--- src/rtl/toggle_handshake_rx.sv ---
// Receive side of a two-phase toggle handshake: synchronises req_tog, holds each
// transfer for a valid/ready consumer and returns completion on ack_tog.
module toggle_handshake_rx #(
  parameter int unsigned DATA_W      = 8,
  parameter int unsigned SYNC_STAGES = 2,
  parameter int unsigned CNT_W       = 8
) (
  input  logic              clk,
  input  logic              reset,
  input  logic              req_tog,
  input  logic [DATA_W-1:0] data_in,
  input  logic              ready,
  input  logic              clr_overrun,
  output logic              valid,
  output logic [DATA_W-1:0] data_out,
  output logic              ack_tog,
  output logic              overrun,
  output logic [CNT_W-1:0]  xfer_cnt
);

  typedef enum logic {
    IDLE = 1'b0,
    HOLD = 1'b1
  } state_t;

  state_t                 state;
  state_t                 state_nxt;
  logic [SYNC_STAGES-1:0] sync;
  logic                   prev;
  logic                   tog_det;
  logic                   capture;
  logic                   accept;

  // prev tracks the synchronised level every cycle, so an edge seen while
  // holding is consumed here and never replayed once the FSM returns to IDLE.
  assign tog_det = sync[SYNC_STAGES-1] ^ prev;
  assign valid   = (state == HOLD);

  always_ff @(posedge clk or posedge reset) begin
    if (reset) begin
      state <= IDLE;
    end else begin
      state <= state_nxt;
    end
  end

  always_comb begin
    state_nxt = state;
    capture   = 1'b0;
    accept    = 1'b0;
    unique case (state)
      IDLE: begin
        if (tog_det) begin
          capture   = 1'b1;
          state_nxt = HOLD;
        end
      end
      HOLD: begin
        if (ready) begin
          accept    = 1'b1;
          state_nxt = IDLE;
        end
      end
      default: state_nxt = IDLE;
    endcase
  end

  always_ff @(posedge clk or posedge reset) begin
    if (reset) begin
      sync     <= '0;
      prev     <= 1'b0;
      data_out <= '0;
      ack_tog  <= 1'b0;
      xfer_cnt <= '0;
      overrun  <= 1'b0;
    end else begin
      sync <= {sync[SYNC_STAGES-2:0], req_tog};
      prev <= sync[SYNC_STAGES-1];
      if (capture) begin
        data_out <= data_in;
      end
      if (accept) begin
        ack_tog  <= ~ack_tog;
        xfer_cnt <= xfer_cnt + CNT_W'(1);
      end
      if (tog_det && (state == HOLD)) begin
        overrun <= 1'b1;
      end else if (clr_overrun) begin
        overrun <= 1'b0;
      end
    end
  end

endmodule

--- config.mk ---
export PLATFORM = asap7
export DESIGN_NAME = toggle_handshake_rx
export DESIGN_NICKNAME = d
export VERILOG_FILES = /design/src/rtl/toggle_handshake_rx.sv
export SDC_FILE = /design/constraint.sdc
export NUM_CORES = 1
export LEC_CHECK = 0
export ABC_AREA = 1
export BUFFER_PORTS_ARGS = -buffer_cell BUFx4_ASAP7_75t_R
export CAP_MARGIN = 20
export CORE_UTILIZATION = 50
export CORNER = WC
export CTS_CLUSTER_SIZE = 10
export DETAILED_ROUTE_END_ITERATION = 8
export GPL_ROUTABILITY_DRIVEN = 0
export PLACE_DENSITY = 0.77
export SYNTH_ARGS = -nofsm -noshare
export SYNTH_HDL_FRONTEND = slang
export SYNTH_SLANG_ARGS = --single-unit
--- constraint.sdc ---
# times in ps, capacitances in fF
create_clock -name clk -period 360 [get_ports clk]
set_clock_uncertainty 5 [all_clocks]
set_input_delay 72 -clock clk [delete_from_list [all_inputs] [get_ports clk]]
set_output_delay 72 -clock clk [all_outputs]
set_load 1 [all_outputs]
==> results of run 1 <==
==> state kept, by name, indices dropped and copies added, names as in the netlist <==
name,cells
data_out,8
ack_tog,1
sync,2
xfer_cnt,8
prev,1
valid,1
overrun,1
==> final timing paths <==
path | startpoint | endpoint | slack, ps | cells after the start
max in group asynchronous | reset | xfer_cnt[4]$_DFFE_PP0P_ | 254 | 3
min in group asynchronous | reset | data_out[7]$_DFFE_PP0P_ | 55 | 3
worst max register to register | sync[1]$_DFF_PP0_ | data_out[3]$_DFFE_PP0P_ | 33 | 4
worst min-delay path | req_tog | sync[0]$_DFF_PP0_ | 25 | 2
worst max-delay path | valid$_DFF_PP0_ | valid | 10 | 2
worst min register to register | sync[0]$_DFF_PP0_ | sync[1]$_DFF_PP0_ | 62 | 1
==> per-layer routing <==
| layer | vias to the layer above | share of wire | GRT usage |
|---|---|---|---|
| M1 | 368 | - | - |
| M2 | 501 | 0.35 | 0.118 |
| M3 | 45 | 0.52 | 0.113 |
| M4 | 23 | 0.064 | 0.0174 |
| M5 | 0 | 0.056 | 0.0237 |
| M6 | 0 | 0 | 0 |
| M7 | - | 0 | 0 |
==> cells in the final DEF, fill, tap and decap left out, drive strengths merged <==
cell       instances
AND2               2
NOR2              10
OAI21              8
AOI21              3
AO21               2
OAI22              1
XOR2               4
XNOR2              1
INV               25
BUF               39
NAND2             10
DFFASRHQN         22
AND4               1
NAND3              1
TIEHI             22
OA21               1
NOR3               1
==> worst max-delay path: stages, from the launching register on <==
cell and delay [ps]:
DFFASRHQNx1 132, INVx3 30, BUFx4 42
==> metrics by stage <==
stage	power, mW	hold slack (ps)	setup TNS, ps
2_1_floorplan	0.156	48.1	0
3_3_place_gp	0.194	63.1	0
3_5_place_dp	0.197	64.1	0
4_1_cts	0.226	2.15	0
5_1_grt	0.234	18.8	-0.610
6_report	0.225	24.7	0
==> cells by family (layout without fill, tap and decap cells) <==
family / Yosys count / in the layout
DFF: 22 / 22
other: 1 / 22
and+or+nand+nor: 25 / 25
buffers and inverters: 26 / 64
AOI/OAI and AO/OA: 15 / 15
xor gates and xnor gates: 5 / 5
==> where the power goes <==
group | internal [mW] | leakage (nW) | switching (mW)
Sequential | 0.0798 | 53.3 | 0.0156
Combinational | 0.0553 | 125 | 0.0436
Clock | 0.0140 | 6.13 | 0.0165
==> what timing repair did <==
item | CTS | global route
setup endpoints to repair | 0 | 1
hold buffers | 1 | 1
endpoints found under the hold margin | 1 | 1
setup buffers | 0 | 1
==> cell type report <==
| class | count | share of cell area |
|---|---|---|
| flip-flops and latches | 22 | 0.405 |
| multi-input cells | 45 | 0.251 |
| repair buffers | 35 | 0.168 |
| inverters | 25 | 0.0560 |
| well taps | 38 | 0.0539 |
| tie cells | 22 | 0.0468 |
| clock buffers | 4 | 0.0191 |
==> metrics.yaml, run 1 <==
layout:
  seq_area_um2: 8.34
  utilization: 0.743
  area_growth_pct: 37.5
  diodes: 0
  n_fill_cell: 148
  stdcell_count: 191
  stdcell_area_um2: 20.6
  multiInputGateArea_um2: 5.16
  nets: 167
  layout-drive-gt1-share: 0.353
clocking:
  post_cts_resized: 0
  clock_latency_ps: 70
  cts_sinks: 22
  cts_buffer_depth: 2
  cts_tree: "built"
  ctsRootBufferMaster: "BUFx2"
  cts_buffers: 3
  htree_num_levels: 1
  path_clk_slew_ps: 57
synth:
  syn-cell-area_um2: 15.0
  synth_common_cells: "22 x DFFASRHQNx1, 22 x INVx1, 8 x NOR2x1, 8 x OAI21x1, 7 x NAND2x1"
  synth_xor_area_frac: 0.0546
  synth_area_leaders: "DFFASRHQNx1 56%, INVx1 6.4%, OAI21x1 6.2%, NOR2x1 4.7%, XOR2x2 4.3%"
  ys_seq_area_frac: 0.558
  yosys_most_used_dff: "DFFASRHQNx1"
  avgSynthCellArea_um2: 0.159
  yosys.area_share.simple: 0.176
  synth_compound_area_frac: 0.114
  yosys_warnings: 1
  ys_types: 21
  synth_top_area_frac: 0.558
  synthCells: 94
  async_reset_ff_frac: 1.00
  ys_ff_latch: 22
  synth_comb_area_leader: "simple AND/OR/NAND/NOR gates"
  post-synth-top-area-cell: "DFFASRHQNx1"
  synthAdderAreaFrac: 0
timing:
  period_minus_slack_ps: 350
  hold_viol_final: 0
  worstMarginPinSlew_ps: 145
  max_freq_ghz: 2.86
  finalCritPeriodShare: 0.973
  slew_violations: 0
  slew_headroom: 0.546
  finalWorstSetupSlack_ps: 9.84
  finalSetupViolCount: 0
drt:
  routed-wl-m4_um: 15
  ant_nets: 0
  drcViolationCount: 0
  wl_m2_um: 83
  via_count: 937
  wire_per_inst_um: 1.23
  routed_via_density: 4.91
  wl_m3_um: 121
  finalWirelength_um: 234
  drt-initial-drc-count: 41
  drtPass1Iterations: 2
global_route:
  gr-total-overflow: 0
  grt_pass1_vias: 937
  grt_max_degree: 23
  grt_pass1_wl_um: 411
  grt_usage: 0.0555
place:
  placed_area_um2: 20.0
  preCtsSetupSlack_ps: 35.2
  dp_hpwl_um: 196
  place_inst: 184
  port_buffers: 31
worst_setup_path:
  critPathKind: "flip-flop to output pin"
  required_ps: 283
  end_kind: "output pin"
  cp_max_fo: 3
  worstPathArrival_ps: 273
  cp-start-kind: "flip-flop"
floorplan:
  die-area_um2: 55.8
  io_pins: 32
  initial_core_util: 0.540
  core_um2: 27.7
  die-height_um: 7.47
  die_w_um: 7.47
  core.rowCount: 19
power:
  leakage_nw: 184
  ir_drop_mv: 6.13
  powerDensity_mw_per_mm2: 10900
worst_hold_path:
  hold_class: "primary input to flip-flop"
flow_run:
  maxCapViolCount: 0
run_status:
  run_status: "finished clean"
Note: power is estimated with default switching activity, not from simulation.
==> inputs of run 2 (changes only) <==
CTS_BUF_LIST = BUFx8_ASAP7_75t_R BUFx16f_ASAP7_75t_R   (was default)
==> metrics.yaml, run 2 (synthesis results as in run 1) <==
run_status:
  run_status: "finished clean"  # unchanged
clocking:
  post_cts_resized: 0  # unchanged
  cts_tree: "built"  # unchanged
  path_clk_slew_ps: 23  # was 57 ps
  cts_buffers: 3  # unchanged
  hold_buffers: 0  # was 1
  cts_setup_buffers: 0  # unchanged
  htree_num_levels: 1  # unchanged
  cts_buffer_depth: 2  # unchanged
  cts_sinks: 22  # unchanged
  ctsRootBufferMaster: "BUFx8"  # was BUFx2
  clock_latency_ps: 63  # was 70 ps
worst_setup_path:
  crit_path_start: "valid$_DFF_PP0_"  # unchanged
  critPathMaxStageDelay_ps: 123  # was 132 ps
  cp_max_fo: 3  # unchanged
  cp-start-kind: "flip-flop"  # unchanged
  required_ps: 283  # about the same
  slowest_stage: "DFFASRHQNx1"  # unchanged
  r2r_setup_slack_ps: 36  # was 33 ps
  rr_startpoint: "sync[1]$_DFF_PP0_"  # unchanged
  critPathKind: "flip-flop to output pin"  # unchanged
  crit_buf_inv: 2  # unchanged
  cp_top_family: "flip-flops"  # unchanged
  critical_path.cell_chain: "INVx3, BUFx4"  # unchanged
  cp_num_cells: 2  # unchanged
  worstPathArrival_ps: 259  # was 273 ps
  end_kind: "output pin"  # unchanged
  rr_worst_depth: 4  # unchanged
floorplan:
  die-height_um: 7.47  # unchanged
  die-area_um2: 55.8  # unchanged
  io_pins: 32  # unchanged
  core_um2: 27.7  # unchanged
  initial_core_util: 0.540  # unchanged
  die_w_um: 7.47  # unchanged
  core.rowCount: 19  # unchanged
power:
  switching_share: 0.317  # was 0.337
  pwr-share-comb: 0.408  # was 0.440
  powerDensity_mw_per_mm2: 11700  # was 10900 mW/mm^2
  leakage_nw: 188  # was 184 nW
  ir_drop_mv: 7.25  # was 6.13 mV
  seq_power_share: 0.399  # was 0.424
  p_int_uw: 164  # was 149 uW
  p_clk_frac: 0.193  # was 0.136
  switching_power_uw: 76.3  # was 75.8 uW
  total_power_uw: 241  # was 225 uW
worst_hold_path:
  holdPathStages: 1  # was 2
  hold_class: "primary input to flip-flop"  # unchanged
  hp-start: "req_tog"  # unchanged
drt:
  wire_per_inst_um: 1.26  # was 1.23 um
  drt-initial-drc-count: 12  # was 41
  drcViolationCount: 0  # unchanged
  drtPass1Iterations: 2  # unchanged
  ant_nets: 0  # unchanged
  finalWirelength_um: 237  # was 234 um
  via_count: 934  # was 937
  routed_via_density: 4.97  # was 4.91
timing:
  tns_ps: 0  # unchanged
  slew_violations: 0  # unchanged
  finalSetupViolCount: 0  # unchanged
  rsz0062_at_grt: "no"
  period_minus_slack_ps: 336  # was 350 ps
  max_freq_ghz: 2.97  # was 2.86 GHz
  hold_viol_final: 0  # unchanged
  finalCritPeriodShare: 0.934  # was 0.973
  slew_headroom: 0.545  # was 0.546
  worstMarginPinSlew_ps: 146  # was 145 ps
layout:
  n_fill_cell: 146  # was 148
  layout-drive-gt1-share: 0.340  # was 0.353
  area_growth_pct: 38.1  # was 37.5%
  final_cell_mix: "31 x BUFx4, 22 x INVx1, 22 x DFFASRHQNx1, 22 x TIEHIx1"  # unchanged
  final_common_cell: "BUFx4"  # unchanged
  nets: 164  # was 167
  top_regs: "data_out (8), xfer_cnt (8), sync (2)"  # unchanged
  stdcell_count: 188  # was 191
  diodes: 0  # unchanged
global_route:
  grt_max_degree: 23  # unchanged
  grt_usage: 0.0566  # was 0.0555
  gr-total-overflow: 0  # unchanged
  grt_pass1_vias: 941  # was 937
  grt_pass1_wl_um: 421  # was 411 um
flow_run:
  maxCapViolCount: 0  # unchanged
place:
  dp_hpwl_um: 196  # unchanged
  port_buffers: 31  # unchanged
  place_inst: 184  # unchanged
[run 2: cell count changes in the layout (fill, tap and decap cells not counted), sizes merged]
cell | before | now
BUF | 39 | 36
[run 2: power groups by stage]
stage          clock network (mW)  logic (mW)  registers, mW
6_report                   0.0466      0.0982         0.0962
5_1_grt                    0.0487       0.104         0.0976
4_1_cts                    0.0472      0.0996         0.0964
3_5_place_dp                    0      0.0988         0.0977
3_3_place_gp                    0      0.0975         0.0970
2_1_floorplan                   0      0.0606         0.0958
[run 2: worst paths after layout]
path                                      endpoint
min                              sync[0]$_DFF_PP0_
min in group asynchronous  data_out[7]$_DFFE_PP0P_
max                                          valid
max in group asynchronous  data_out[4]$_DFFE_PP0P_
max reg2reg                data_out[2]$_DFFE_PP0P_
min reg2reg                      sync[1]$_DFF_PP0_
[run 2: through the flow]
stage               utilization  setup WS [ps]  hold WS [ps]  area [um^2]
CTS                       0.746           22.7          14.8         20.7
global placement          0.721           45.0          63.1         20.0
floorplan                     -           62.4          48.1         15.9
detailed placement        0.721           35.2          64.1         20.0
global route              0.746           17.0          13.1         20.7
finish                    0.746           23.6          15.3         20.7
[run 2: area by class of cell]
| cell class | count | area [um^2] | area share |
|---|---|---|---|
| multi-input combinational | 45 | 5.16 | 0.250 |
| tie | 22 | 0.962 | 0.0466 |
| inverter | 25 | 1.15 | 0.0558 |
| clock buffer | 4 | 0.700 | 0.0339 |
| sequential | 22 | 8.34 | 0.404 |
| timing repair buffer | 32 | 3.24 | 0.157 |
| tap | 38 | 1.11 | 0.0536 |
[run 2: metal layers]
| metal | track usage | wire length, um | up-vias | part of all wire |
|---|---|---|---|---|
| M1 | - | - | 362 | - |
| M7 | 0 | 0 | - | 0 |
| M3 | 0.117 | 122 | 47 | 0.51 |
| M2 | 0.120 | 83 | 501 | 0.35 |
| M6 | 0 | 0 | 0 | 0 |
| M4 | 0.0138 | 16 | 24 | 0.068 |
| M5 | 0.0273 | 15 | 0 | 0.063 |
==> inputs of run 3 (changes only) <==
--- a/config.mk
+++ b/config.mk
@@ -12,3 +12,2 @@
 export CORNER = WC
-export CTS_BUF_LIST = BUFx8_ASAP7_75t_R BUFx16f_ASAP7_75t_R
 export CTS_CLUSTER_SIZE = 10
--- a/constraint.sdc
+++ b/constraint.sdc
@@ -5,2 +5,2 @@
 set_output_delay 72 -clock clk [all_outputs]
-set_load 1 [all_outputs]
+set_load 10 [all_outputs]
==> metrics.yaml, run 3 (synthesis results as in run 1) <==
run_status:
  run_status: "finished clean"  # unchanged
layout:
  n_fill_cell: 150  # was 146
  top_regs: "data_out (8), xfer_cnt (8), sync (2)"  # unchanged
  final_common_cell: "BUFx4"  # unchanged
  area_growth_pct: 38.6  # was 38.1%
  final_cell_mix: "30 x BUFx4, 22 x INVx1, 22 x DFFASRHQNx1, 22 x TIEHIx1, 9 x BUFx2"  # was 31 x BUFx4, 22 x INVx1, 22 x DFFASRHQNx1, 22 x TIEHIx1
  layout-drive-gt1-share: 0.361  # was 0.340
  diodes: 0  # unchanged
  nets: 169  # was 164
  stdcell_area_um2: 20.7  # about the same
  utilization: 0.748  # was 0.746
  stdcell_count: 193  # was 188
timing:
  rsz0062_at_grt: "no"  # unchanged
  slew_violations: 0  # unchanged
  hold_viol_final: 0  # unchanged
  period_minus_slack_ps: 347  # was 336 ps
  finalSetupViolCount: 0  # unchanged
  max_freq_ghz: 2.88  # was 2.97 GHz
  finalCritPeriodShare: 0.965  # was 0.934
  slew_headroom: 0.547  # was 0.545
  worstMarginPinSlew_ps: 145  # was 146 ps
  tns_ps: 0  # unchanged
worst_setup_path:
  end_kind: "output pin"  # unchanged
  crit_path_start: "xfer_cnt[7]$_DFFE_PP0P_"  # was valid$_DFF_PP0_
  r2r_setup_slack_ps: 18  # was 36 ps
  cp_max_fo: 2  # was 3
  worstPathArrival_ps: 270  # was 259 ps
  rr_startpoint: "valid$_DFF_PP0_"  # was sync[1]$_DFF_PP0_
  required_ps: 283  # about the same
  cp-start-kind: "flip-flop"  # unchanged
  critPathKind: "flip-flop to output pin"  # unchanged
global_route:
  grt_pass1_wl_um: 412  # was 421 um
  gr-total-overflow: 0  # unchanged
  grt_usage: 0.0556  # was 0.0566
  grt_max_degree: 23  # unchanged
  grt_pass1_vias: 935  # was 941
floorplan:
  die-area_um2: 55.8  # unchanged
  initial_core_util: 0.540  # unchanged
  io_pins: 32  # unchanged
  die_w_um: 7.47  # unchanged
  core_um2: 27.7  # unchanged
  die-height_um: 7.47  # unchanged
  core.rowCount: 19  # unchanged
clocking:
  clock_latency_ps: 69  # was 63 ps
  cts_buffer_depth: 2  # unchanged
  path_clk_slew_ps: 57  # was 23 ps
  cts_tree: "built"  # unchanged
  cts_sinks: 22  # unchanged
  htree_num_levels: 1  # unchanged
  cts_buffers: 3  # unchanged
  ctsRootBufferMaster: "BUFx2"  # was BUFx8
place:
  place_inst: 184  # unchanged
  port_buffers: 31  # unchanged
  placed_area_um2: 20.0  # unchanged
  dp_hpwl_um: 196  # unchanged
drt:
  ant_nets: 0  # unchanged
  via_count: 950  # was 934
  drtPass1Iterations: 2  # unchanged
  drt-initial-drc-count: 44  # was 12
  drcViolationCount: 0  # unchanged
  wire_per_inst_um: 1.21  # was 1.26 um
  finalWirelength_um: 233  # was 237 um
  routed_via_density: 4.92  # was 4.97
flow_run:
  maxCapViolCount: 0  # unchanged
power:
  total_power_uw: 298  # was 241 uW
  leakage_nw: 186  # was 188 nW
  ir_drop_mv: 8.19  # was 7.25 mV
  powerDensity_mw_per_mm2: 14400  # was 11700 mW/mm^2
worst_hold_path:
  hold_class: "primary input to flip-flop"  # unchanged
  hp-start: "req_tog"  # unchanged
run 3: changes by cell type in the layout (fill, tap and decap cells not counted), sizes merged:
cell,before,now
BUF,36,41
run 3: routing by layer:
layer | vias to the layer above | track usage | routed length [um]
M5 | 0 | 0.0237 | 13
M3 | 47 | 0.112 | 120
M1 | 372 | - | -
M6 | 0 | 0 | 0
M4 | 23 | 0.0174 | 17
M7 | - | 0 | 0
M2 | 508 | 0.120 | 81
run 3: worst max-delay path, stage by stage (launching register included):
cell	delay, ps
DFFASRHQNx1	111
INVx1	31
BUFx4	59
run 3: where the power goes:
group | total [mW] | switching (mW) | leakage, nW | internal (mW)
Sequential | 0.0935 | 0.0137 | 53.3 | 0.0798
Clock | 0.0302 | 0.0162 | 6.13 | 0.0140
Combinational | 0.174 | 0.116 | 127 | 0.0586
Total | 0.298 | 0.145 | 186 | 0.152
run 3: layout make-up:
cell class                      instances  area [um^2]  share of cell area
Clock buffer                            4        0.394              0.0190
Inverter                               25         1.15              0.0556
Multi-Input combinational cell         45         5.16               0.249
Sequential cell                        22         8.34               0.402
Tap cell                               38         1.11              0.0534
Tie cell                               22        0.962              0.0464
Timing Repair Buffer                   37         3.62               0.174
run 3: worst paths after layout:
path	endpoint	cells after the start
max in group asynchronous	xfer_cnt[6]$_DFFE_PP0P_	3
min in group asynchronous	data_out[7]$_DFFE_PP0P_	3
setup / recovery	xfer_cnt[7]	2
hold / removal	sync[0]$_DFF_PP0_	2
setup reg to reg	xfer_cnt[5]$_DFFE_PP0P_	6
hold reg to reg	sync[1]$_DFF_PP0_	1
run 3: stage by stage:
step / hold WS [ps] / setup WS (ps)
6_report: 25.0 / 12.8
4_1_cts: 2.15 / 6.39
2_1_floorplan: 48.1 / 31.1
3_5_place_dp: 64.1 / 35.2
5_1_grt: 18.8 / 0.933
3_3_place_gp: 63.1 / 45.0
run 3: repair_timing:
action,CTS,global route
endpoints found under the hold margin,1,1
endpoints found under the setup margin,2,2
setup buffers,2,1
resized for setup,0,1
hold buffers,1,1
